==> config.mk <==
export PLATFORM = asap7
export DESIGN_NAME = lrn_window_engine
export DESIGN_NICKNAME = d
export VERILOG_FILES = /design/src/rtl/lrn_window_engine.sv
export SDC_FILE = /design/constraint.sdc
export NUM_CORES = 1
export LEC_CHECK = 0
export ABC_AREA = 1
export BUFFER_PORTS_ARGS = -buffer_cell BUFx2_ASAP7_75t_R
export CAP_MARGIN = 10
export CORE_MARGIN = 0.5
export CORE_UTILIZATION = 32
export CORNER = TC
export DETAILED_ROUTE_END_ITERATION = 10
export PLACE_DENSITY_LB_ADDON = 0.1
export SLEW_MARGIN = 0
export SYNTH_ARGS = -nofsm -noshare
export SYNTH_HDL_FRONTEND = slang
export SYNTH_SLANG_ARGS = --single-unit
==> constraint.sdc <==
# times in ps, capacitances in fF
create_clock -name core_clk -period 1020 [get_ports core_clk]
set_input_delay 204 -clock core_clk [delete_from_list [all_inputs] [get_ports core_clk]]
set_output_delay 204 -clock core_clk [all_outputs]
set_load 0.5 [all_outputs]
==> src/rtl/lrn_window_engine.sv <==
// Local response normalization over a captured pixel window: squares are accumulated
// while filling, then each pixel is divided by K + (sum >> ALPHA_SHIFT). Optional: LRN_OVERRUN_DET_EN.
module lrn_window_engine #(
   parameter int unsigned DATA_WIDTH  = 16,
   parameter int unsigned M_WIDTH     = 10,
   parameter int unsigned MAX_WIN     = 16,
   parameter int unsigned FRAC_BITS   = 8,
   parameter int unsigned K_CONST     = 1,
   parameter int unsigned ALPHA_SHIFT = 4
) (
   input  logic                  core_clk,
   input  logic                  reset,
   input  logic [M_WIDTH-1:0]    dim3,
   input  logic                  r_enable,
   input  logic [DATA_WIDTH-1:0] rd_data,
   output logic                  full_flag,
   output logic                  div_out_valid,
   output logic [DATA_WIDTH-1:0] div_out_data,
   output logic                  normalized_window,
   output logic                  overrun_err
);

   localparam int unsigned IDX_W = $clog2(MAX_WIN);
   localparam int unsigned PTR_W = IDX_W + 1;
   localparam int unsigned SQ_W  = 2 * DATA_WIDTH;
   localparam int unsigned ACC_W = SQ_W + IDX_W;
   localparam int unsigned DEN_W = ACC_W + 1;
   localparam int unsigned Q_W   = DATA_WIDTH + FRAC_BITS;
   localparam int unsigned CNT_W = $clog2(Q_W) + 1;

   typedef enum logic [2:0] {
      S_IDLE  = 3'd0,
      S_FILL  = 3'd1,
      S_DENOM = 3'd2,
      S_DIV   = 3'd3,
      S_OUT   = 3'd4,
      S_DONE  = 3'd5
   } state_e;

   state_e                state_q, state_d;
   logic                  rd_valid_q, rd_valid_d;
   logic [PTR_W-1:0]      win_len_q, win_len_d;
   logic [PTR_W-1:0]      wr_ptr_q, wr_ptr_d;
   logic [PTR_W-1:0]      rd_ptr_q, rd_ptr_d;
   logic [ACC_W-1:0]      acc_q, acc_d;
   logic [DEN_W-1:0]      denom_q, denom_d;
   logic [DEN_W-1:0]      rem_q, rem_d;
   logic [Q_W-1:0]        dvd_q, dvd_d;
   logic [Q_W-1:0]        quo_q, quo_d;
   logic [CNT_W-1:0]      div_cnt_q, div_cnt_d;
   logic                  full_flag_q, full_flag_d;
   logic                  div_out_valid_q, div_out_valid_d;
   logic [DATA_WIDTH-1:0] div_out_data_q, div_out_data_d;
   logic                  normalized_window_q, normalized_window_d;
   logic                  overrun_err_q, overrun_err_d;

   logic [DATA_WIDTH-1:0] win_buf_q [MAX_WIN];

   logic                  capture_c;
   logic                  fill_done_c;
   logic [PTR_W-1:0]      fill_cnt_c;
   logic [PTR_W-1:0]      win_len_c;
   logic [SQ_W-1:0]       sq_c;
   logic [DEN_W-1:0]      denom_raw_c;
   logic [DEN_W:0]        rem_sh_c;
   logic                  q_bit_c;

   // Captures are accepted only while filling and never past the buffer depth
   assign capture_c   = rd_valid_q && ((state_q == S_IDLE) || (state_q == S_FILL))
                        && (wr_ptr_q < PTR_W'(MAX_WIN));
   assign fill_cnt_c  = capture_c ? (wr_ptr_q + PTR_W'(1)) : wr_ptr_q;
   assign fill_done_c = (state_q == S_FILL) && (fill_cnt_c >= win_len_q);
   assign sq_c        = SQ_W'(rd_data) * SQ_W'(rd_data);
   assign denom_raw_c = DEN_W'(acc_q >> ALPHA_SHIFT) + DEN_W'(K_CONST);
   assign rem_sh_c    = {rem_q, dvd_q[Q_W-1]};
   assign q_bit_c     = (rem_sh_c >= {1'b0, denom_q});

   always_comb begin
      if (dim3 == '0) begin
         win_len_c = PTR_W'(1);
      end else if (32'(dim3) > MAX_WIN) begin
         win_len_c = PTR_W'(MAX_WIN);
      end else begin
         win_len_c = PTR_W'(dim3);
      end
   end

   // State register
   always_ff @(posedge core_clk) begin
      if (reset) begin
         state_q <= S_IDLE;
      end else begin
         state_q <= state_d;
      end
   end

   // Next-state logic
   always_comb begin
      state_d = state_q;
      case (state_q)
         S_IDLE:  if (r_enable) state_d = S_FILL;
         S_FILL:  if (fill_done_c) state_d = S_DENOM;
         S_DENOM: state_d = S_DIV;
         S_DIV:   if (div_cnt_q == CNT_W'(Q_W - 1)) state_d = S_OUT;
         S_OUT:   state_d = (rd_ptr_q == (win_len_q - PTR_W'(1))) ? S_DONE : S_DIV;
         S_DONE:  state_d = S_IDLE;
         default: state_d = S_IDLE;
      endcase
   end

   // Datapath: window capture, denominator and restoring divider
   always_comb begin
      rd_valid_d = r_enable;
      win_len_d  = win_len_q;
      wr_ptr_d   = wr_ptr_q;
      rd_ptr_d   = rd_ptr_q;
      acc_d      = acc_q;
      denom_d    = denom_q;
      rem_d      = rem_q;
      dvd_d      = dvd_q;
      quo_d      = quo_q;
      div_cnt_d  = div_cnt_q;

      if ((state_q == S_IDLE) && r_enable) win_len_d = win_len_c;
      if (capture_c) begin
         wr_ptr_d = wr_ptr_q + PTR_W'(1);
         acc_d    = acc_q + ACC_W'(sq_c);
      end
      if (state_q == S_DENOM) denom_d = (denom_raw_c == '0) ? DEN_W'(1) : denom_raw_c;
      if ((state_q == S_OUT) && (state_d == S_DIV)) rd_ptr_d = rd_ptr_q + PTR_W'(1);

      if ((state_d == S_DIV) && (state_q != S_DIV)) begin
         dvd_d     = Q_W'(win_buf_q[rd_ptr_d[IDX_W-1:0]]) << FRAC_BITS;
         rem_d     = '0;
         quo_d     = '0;
         div_cnt_d = '0;
      end else if (state_q == S_DIV) begin
         rem_d     = q_bit_c ? DEN_W'(rem_sh_c - {1'b0, denom_q}) : DEN_W'(rem_sh_c);
         quo_d     = {quo_q[Q_W-2:0], q_bit_c};
         dvd_d     = dvd_q << 1;
         div_cnt_d = div_cnt_q + CNT_W'(1);
      end

      if (state_q == S_DONE) begin
         acc_d    = '0;
         wr_ptr_d = '0;
         rd_ptr_d = '0;
      end
   end

   // Output logic, registered so each flag is high for the state it describes
   always_comb begin
      full_flag_d         = (state_d == S_DENOM) || (state_d == S_DIV)
                            || (state_d == S_OUT) || (state_d == S_DONE);
      div_out_valid_d     = (state_d == S_OUT);
      normalized_window_d = (state_d == S_DONE);
      div_out_data_d      = div_out_data_q;
      if ((state_q == S_DIV) && (state_d == S_OUT)) begin
         div_out_data_d = ((quo_d >> DATA_WIDTH) != '0) ? '1 : DATA_WIDTH'(quo_d);
      end
`ifdef LRN_OVERRUN_DET_EN
      overrun_err_d = overrun_err_q | (rd_valid_q && !capture_c
                      && (state_q != S_IDLE) && (state_q != S_FILL));
`else
      overrun_err_d = 1'b0;
`endif
   end

   always_ff @(posedge core_clk) begin
      if (reset) begin
         rd_valid_q          <= 1'b0;
         win_len_q           <= '0;
         wr_ptr_q            <= '0;
         rd_ptr_q            <= '0;
         acc_q               <= '0;
         denom_q             <= '0;
         rem_q               <= '0;
         dvd_q               <= '0;
         quo_q               <= '0;
         div_cnt_q           <= '0;
         full_flag_q         <= 1'b0;
         div_out_valid_q     <= 1'b0;
         div_out_data_q      <= '0;
         normalized_window_q <= 1'b0;
         overrun_err_q       <= 1'b0;
      end else begin
         rd_valid_q          <= rd_valid_d;
         win_len_q           <= win_len_d;
         wr_ptr_q            <= wr_ptr_d;
         rd_ptr_q            <= rd_ptr_d;
         acc_q               <= acc_d;
         denom_q             <= denom_d;
         rem_q               <= rem_d;
         dvd_q               <= dvd_d;
         quo_q               <= quo_d;
         div_cnt_q           <= div_cnt_d;
         full_flag_q         <= full_flag_d;
         div_out_valid_q     <= div_out_valid_d;
         div_out_data_q      <= div_out_data_d;
         normalized_window_q <= normalized_window_d;
         overrun_err_q       <= overrun_err_d;
      end
   end

   // Window buffer storage; contents need no reset since wr_ptr gates every use
   always_ff @(posedge core_clk) begin
      if (capture_c) win_buf_q[wr_ptr_q[IDX_W-1:0]] <= rd_data;
   end

   assign full_flag         = full_flag_q;
   assign div_out_valid     = div_out_valid_q;
   assign div_out_data      = div_out_data_q;
   assign normalized_window = normalized_window_q;
   assign overrun_err       = overrun_err_q;

endmodule

=== Yosys cells after proc, flatten, opt, wreduce, memory -nomap -nowiden ===
Memories as Yosys holds them, arrays and structs flattened.
Cells that the tools add are included.

* Memories: 1
* Word-level logic and storage cells: 77
* Bits in registers: 194
* Output and inout bits: 20
* Bits of input ports: 29
* RAM bits: 256

{| class="wikitable"
|+ Memories
! name !! depth !! width !! rd ports !! clocked after Yosys merged registers in !! write ports !! RTL line !! source
|-
| win_buf_q || 16 || 16 || 1 || 0 || 1 || 57 || <nowiki>logic [DATA_WIDTH-1:0] win_buf_q [MAX_WIN];</nowiki>
|}

* Multiply operators: 1
* Add/sub/neg operators: 7
* Reduce and logical (&&, ||, !) cells: 18
* Eq/ne operators: 12
* $lt $le $gt $ge: 4
* Mux-type cells: 18

{| class="wikitable"
|+ Operators with widths
! kind !! count
|-
| 24-bit 2-to-1 mux || 4
|-
| 38-bit by 37-bit greater-or-equal comparator with 1-bit output || 1
|-
| 37-bit zero test || 1
|-
| 37-bit 2-to-1 mux || 1
|-
| 37-bit subtractor || 1
|-
| 36-bit by 32-bit adder with 36-bit output || 1
|-
| 32-bit by 1-bit adder with 33-bit output, second input constant || 1
|-
| 33-bit 2-to-1 mux || 1
|-
| 16-bit by 16-bit multiplier with 32-bit output || 1
|-
| 24-bit nonzero test || 1
|-
| 16-bit 2-to-1 mux || 1
|-
| 5-bit 2-to-1 mux || 3
|-
| 3-bit one-hot mux with 5 select lines || 1
|-
| 3-bit by 2-bit == test with 1-bit output, second input constant || 4
|-
| 3-bit == test, second input constant || 4
|-
| 3-bit 2-to-1 mux || 4
|-
| 5-bit by 1-bit adder with 5-bit output, second input constant || 2
|-
| 10-bit by 5-bit greater-than comparator with 1-bit output, second input constant || 1
|-
| 10-bit zero test || 1
|-
| 1-bit logical AND || 7
|-
| 6-bit by 1-bit adder with 6-bit output, second input constant || 1
|-
| 6-bit by 5-bit == test with 1-bit output, second input constant || 1
|-
| 5-bit == test || 1
|-
| 5-bit greater-or-equal comparator || 1
|-
| 10 further kinds || 15
|}

=== Depth between registers and ports, before layout ===
* Depth in word-level cells: 14
* Mapped depth: 29

=== Worst setup path after synthesis ===
Ideal clock, no wire load.

* Kind: in2reg
* From: input rd_data[3]
* To: register acc_q[32]
* Path slack: -50.5 ps
* Stages on the path: 28
* Arrival: 1049.4 ps
* Data required time: 998.9 ps
* Path through: BUFx2 -> BUFx2 -> BUFx2 -> BUFx2 -> NAND2x1 -> FAx1 -> OAI21x1 -> AO21x1 -> OAI21x1 -> FAx1 -> FAx1 -> INVx1 -> FAx1 -> INVx1 -> FAx1 -> XNOR2x2 -> INVx1 -> AND3x1 -> NOR2x1 -> OAI21x1 -> AO21x1 -> AOI21x1 -> INVx1 -> AND3x1 -> NOR2x1 -> OAI21x1 -> XNOR2x2 -> AOI21x1

* Longest elaborated chain between the ends: 2

{| class="wikitable"
|+ RTL lines
! item !! RTL line !! source
|-
| start: declaration || 15 || <nowiki>input logic [DATA_WIDTH-1:0] rd_data,</nowiki>
|-
| 16-bit by 16-bit multiplier with 32-bit output || 73 || <nowiki>assign sq_c = SQ_W'(rd_data) * SQ_W'(rd_data);</nowiki>
|-
| 36-bit by 32-bit adder with 36-bit output || 127 || <nowiki>acc_d = acc_q + ACC_W'(sq_c);</nowiki>
|-
| end signal: assignment || 175 || <nowiki>acc_q <= '0;</nowiki>
|-
| end signal: assignment || 191 || <nowiki>acc_q <= acc_d;</nowiki>
|-
| end: declaration || 45 || <nowiki>logic [ACC_W-1:0] acc_q, acc_d;</nowiki>
|}

No other way between the ends.
A chain may end at the register's enable or synchronous reset.

=== Worst setup path in the final report ===
* From: input rd_data[5]
* To: register acc_q[32]

Same word-level chain as after synthesis.

==> impl_metrics.tcl <==
set metrics [dict create \
    crit_slowest_cell "FAx1" \
    crit_type "input pin to register" \
    finalCritPeriodShare_pct 92.7 \
    die_x_um 38.1 \
    power_density_mw_per_mm2 6720 \
    grt_usage_pct 8.72 \
    crit_arrival_ps 1025 \
    synthTopCellsByCount "AO21x1 (562), DFFHQNx1 (446), INVx1 (424), NOR2x1 (378), AOI21x1 (278)" \
    slew-limit-headroom_pct 18.1 \
    hold_path_class "register to register" \
    grt_max_degree 68 \
    die_h_um 38.1 \
    dp.cells 3836 \
    drcViolationCount 0 \
    synth_compound_area_share_pct 26.9 \
    grt_pass1_vias 26961 \
    cts.clk_slew.worst_paths_ps 16 \
    cp_max_fo 11 \
    drive_gt1_share_pct 24.1 \
    dr_wl_m3_um 5110 \
    syn-instance-count 3591 \
    synth_seq_cells 446 \
    wl_m2_um 4910 \
    worstPathCellList "BUFx2 -> BUFx6f -> NAND2x1 -> FAx1 -> INVx1 -> XOR2x2 -> FAx1 -> INVx1 -> FAx1 -> FAx1 -> FAx1 -> XOR2x2 -> AO21x1 -> AO21x1 -> AO221x1 -> AOI21x1 -> INVx1 -> AND3x1 -> NOR2x1 -> OAI21x1 -> XNOR2x2 -> AOI21x1" \
    areaGrowthSynthToFinish_pct 3.89 \
    gp_congestion 0.555 \
    postCtsSetupBuffers 0 \
    nets 3700 \
    finalNonFillerCells 3883 \
    vias 28654 \
    ir_drop_mv 5.86 \
    diodes 0 \
    cpMostUsedCell "FAx1" \
    synth_comb_area_leader "compound AO/OA/AOI/OAI gates" \
    finalSetupViolCount 0 \
    wl_per_cell_um 2.71 \
    antenna_left 0 \
    wl_m4_um 370 \
    clock_skew_ps 15.8 \
    avgViaCountPerCell 7.38 \
    cp.required_ps 1099 \
    cts_tree "built" \
    synth_area_leader_cell "DFFHQNx1" \
    numCtsBuffers 29 \
    synth-main-ff-cell "DFFHQNx1" \
    synthAdderAreaFrac_pct 7.05 \
    slowest_delay_ps 97 \
    period_minus_slack_ps 946 \
    worst_pin_slew_ps 262 \
    cts_max_level 1 \
    synth_nets 3767 \
    finalHoldViolCount 0 \
    ys_async_sr_fraction_pct 0 \
    synth_xor_area_share_pct 10.0 \
    dieArea_sq_mm 0.00145 \
    synthTopCellsByArea "DFFHQNx1 (30%), AO21x1 (11%), XOR2x2 (7.6%)" \
    grt_pass1_wl_um 15900 \
    ctsLongestPathBuffers 3 \
    rows 137 \
    dp_slack_ps -27.5 \
    post-dp-hpwl_um 7410 \
    core-area_sq_mm 0.00137 \
    syn_area_sq_um 440 \
    portBuffers 47 \
    status "finished, final reports clean" \
    drv_slew 0 \
    fmax_mhz 1060 \
    cts_hold_buf 0 \
    max-cap-violations 0 \
    wl_um 10500 \
    synth_top_area_share_pct 29.5 \
    fin_ws_ps 74.1 \
    firstDrtPassIters 4 \
    cts_resized 0 \
    yosysMostFrequentCell "AO21x1" \
    ys_warn_count 1 \
    end_kind "register" \
    yosys.area_share.simple_pct 18.5 \
    yosysUniqueCellTypes 43 \
    rsz0062_at_grt "no" \
    cts.sinks 446 \
    p_leak_nw 410 \
    start_kind "input pin" \
    postSynthAreaPerCell_sq_um 0.123 \
    boundaryPins 49 \
    drt_iter0_drc 484 \
    cts-root-buf "BUFx8" \
    start_util_pct 32.1 \
    ys_seq_area_share_pct 29.5 \
    clock_latency_ps 111 \
    grt_overflow_total 0 \
]
report_power, final:
| group | switching, mW | internal (mW) |
|---|---|---|
| sequential | 0.0405 | 0.586 |
| clock | 0.206 | 0.227 |
| combinational | 1.03 | 0.982 |
| total | 1.28 | 1.80 |
layout make-up:
class,count,area (sq um)
Fill cell,6635,913
Multi-Input combinational cell,2491,275
Sequential cell,446,130
Inverter,426,18.8
Timing Repair Buffer,129,11.4
Clock buffer,40,10.7
Tap cell,343,10.0
Clock inverter,7,1.52
Tie cell,1,0.0437
kinds of logic after synthesis:
| kind of cell | count (synthesis) |
|---|---|
| fa+ha+maj | 155 |
| buf+inv | 653 |
| other cells | 1 |
| simple gates | 915 |
| flops | 446 |
| compound gates | 1146 |
| xor+xnor | 275 |
layout by cell type (no fill, tap or decap), types with 13 or more instances in the layout:
cell type  count
AO21x1       562
DFFHQNx1     446
INVx1        417
NOR2x1       378
AOI21x1      278
AND2x2       235
XOR2x2       210
FAx1         147
OA21x2       111
NAND2x1       92
AND3x1        89
OAI21x1       89
OR3x1         79
BUFx3         69
XNOR2x2       59
BUFx2         50
AO32x1        39
BUFx16f       26
OA22x2        19
AOI221x1      16
AOI22x1       13
BUFx6f        13
worst max-delay path, delay by kind of cell:
family	cells	cell delay [ps]
compound gates	6	116
xor+xnor	3	122
fa+ha+maj	5	384
buf+inv	5	128
simple gates	3	62
final timing paths:
kind | start | endpoint | slack (ps) | cells past startpoint
min | div_out_data[10]$_SDFFE_PP0P_ | div_out_data[10]$_SDFFE_PP0P_ | 61 | 1
max | rd_data[5] | acc_q[32]$_SDFFE_PP0P_ | 74 | 22
max reg2reg | acc_q[4]$_SDFFE_PP0P_ | acc_q[32]$_SDFFE_PP0P_ | 273 | 22
min reg2reg | div_out_data[10]$_SDFFE_PP0P_ | div_out_data[10]$_SDFFE_PP0P_ | 61 | 1
state kept, by name, summed over array words and instances (netlist names):
signal / count
rd_ptr_q: 5
div_out_data: 16
rem_q: 37
acc_q: 36
quo_q: 24
denom_q: 33
wr_ptr_q: 5
normalized_window: 1
win_buf_q: 256
full_flag: 1
dvd_q: 16
rd_valid_q: 1
div_out_valid: 1
win_len_q: 5
div_cnt_q: 6
state_q: 3
layer usage:
layer,global-route usage [%],share of wire (%)
M7,0,0
M6,0,0
M5,0.970,1.3
M4,0.830,3.5
M3,17.8,49
M2,22.6,47
stage by stage:
stage	hold WS (ps)	setup TNS (ps)	utilization, %	total power, mW	area, sq um
3_3_place_gp	61.0	-91.5	32.5	2.68	445
6_report	61.1	0	33.4	3.08	458
2_1_floorplan	58.7	0	-	2.46	442
4_1_cts	60.9	0	33.4	3.11	458
5_1_grt	63.2	0	33.4	3.22	458
3_5_place_dp	61.7	-80.5	32.5	2.68	445
Note: power is estimated with default switching activity, not from simulation.
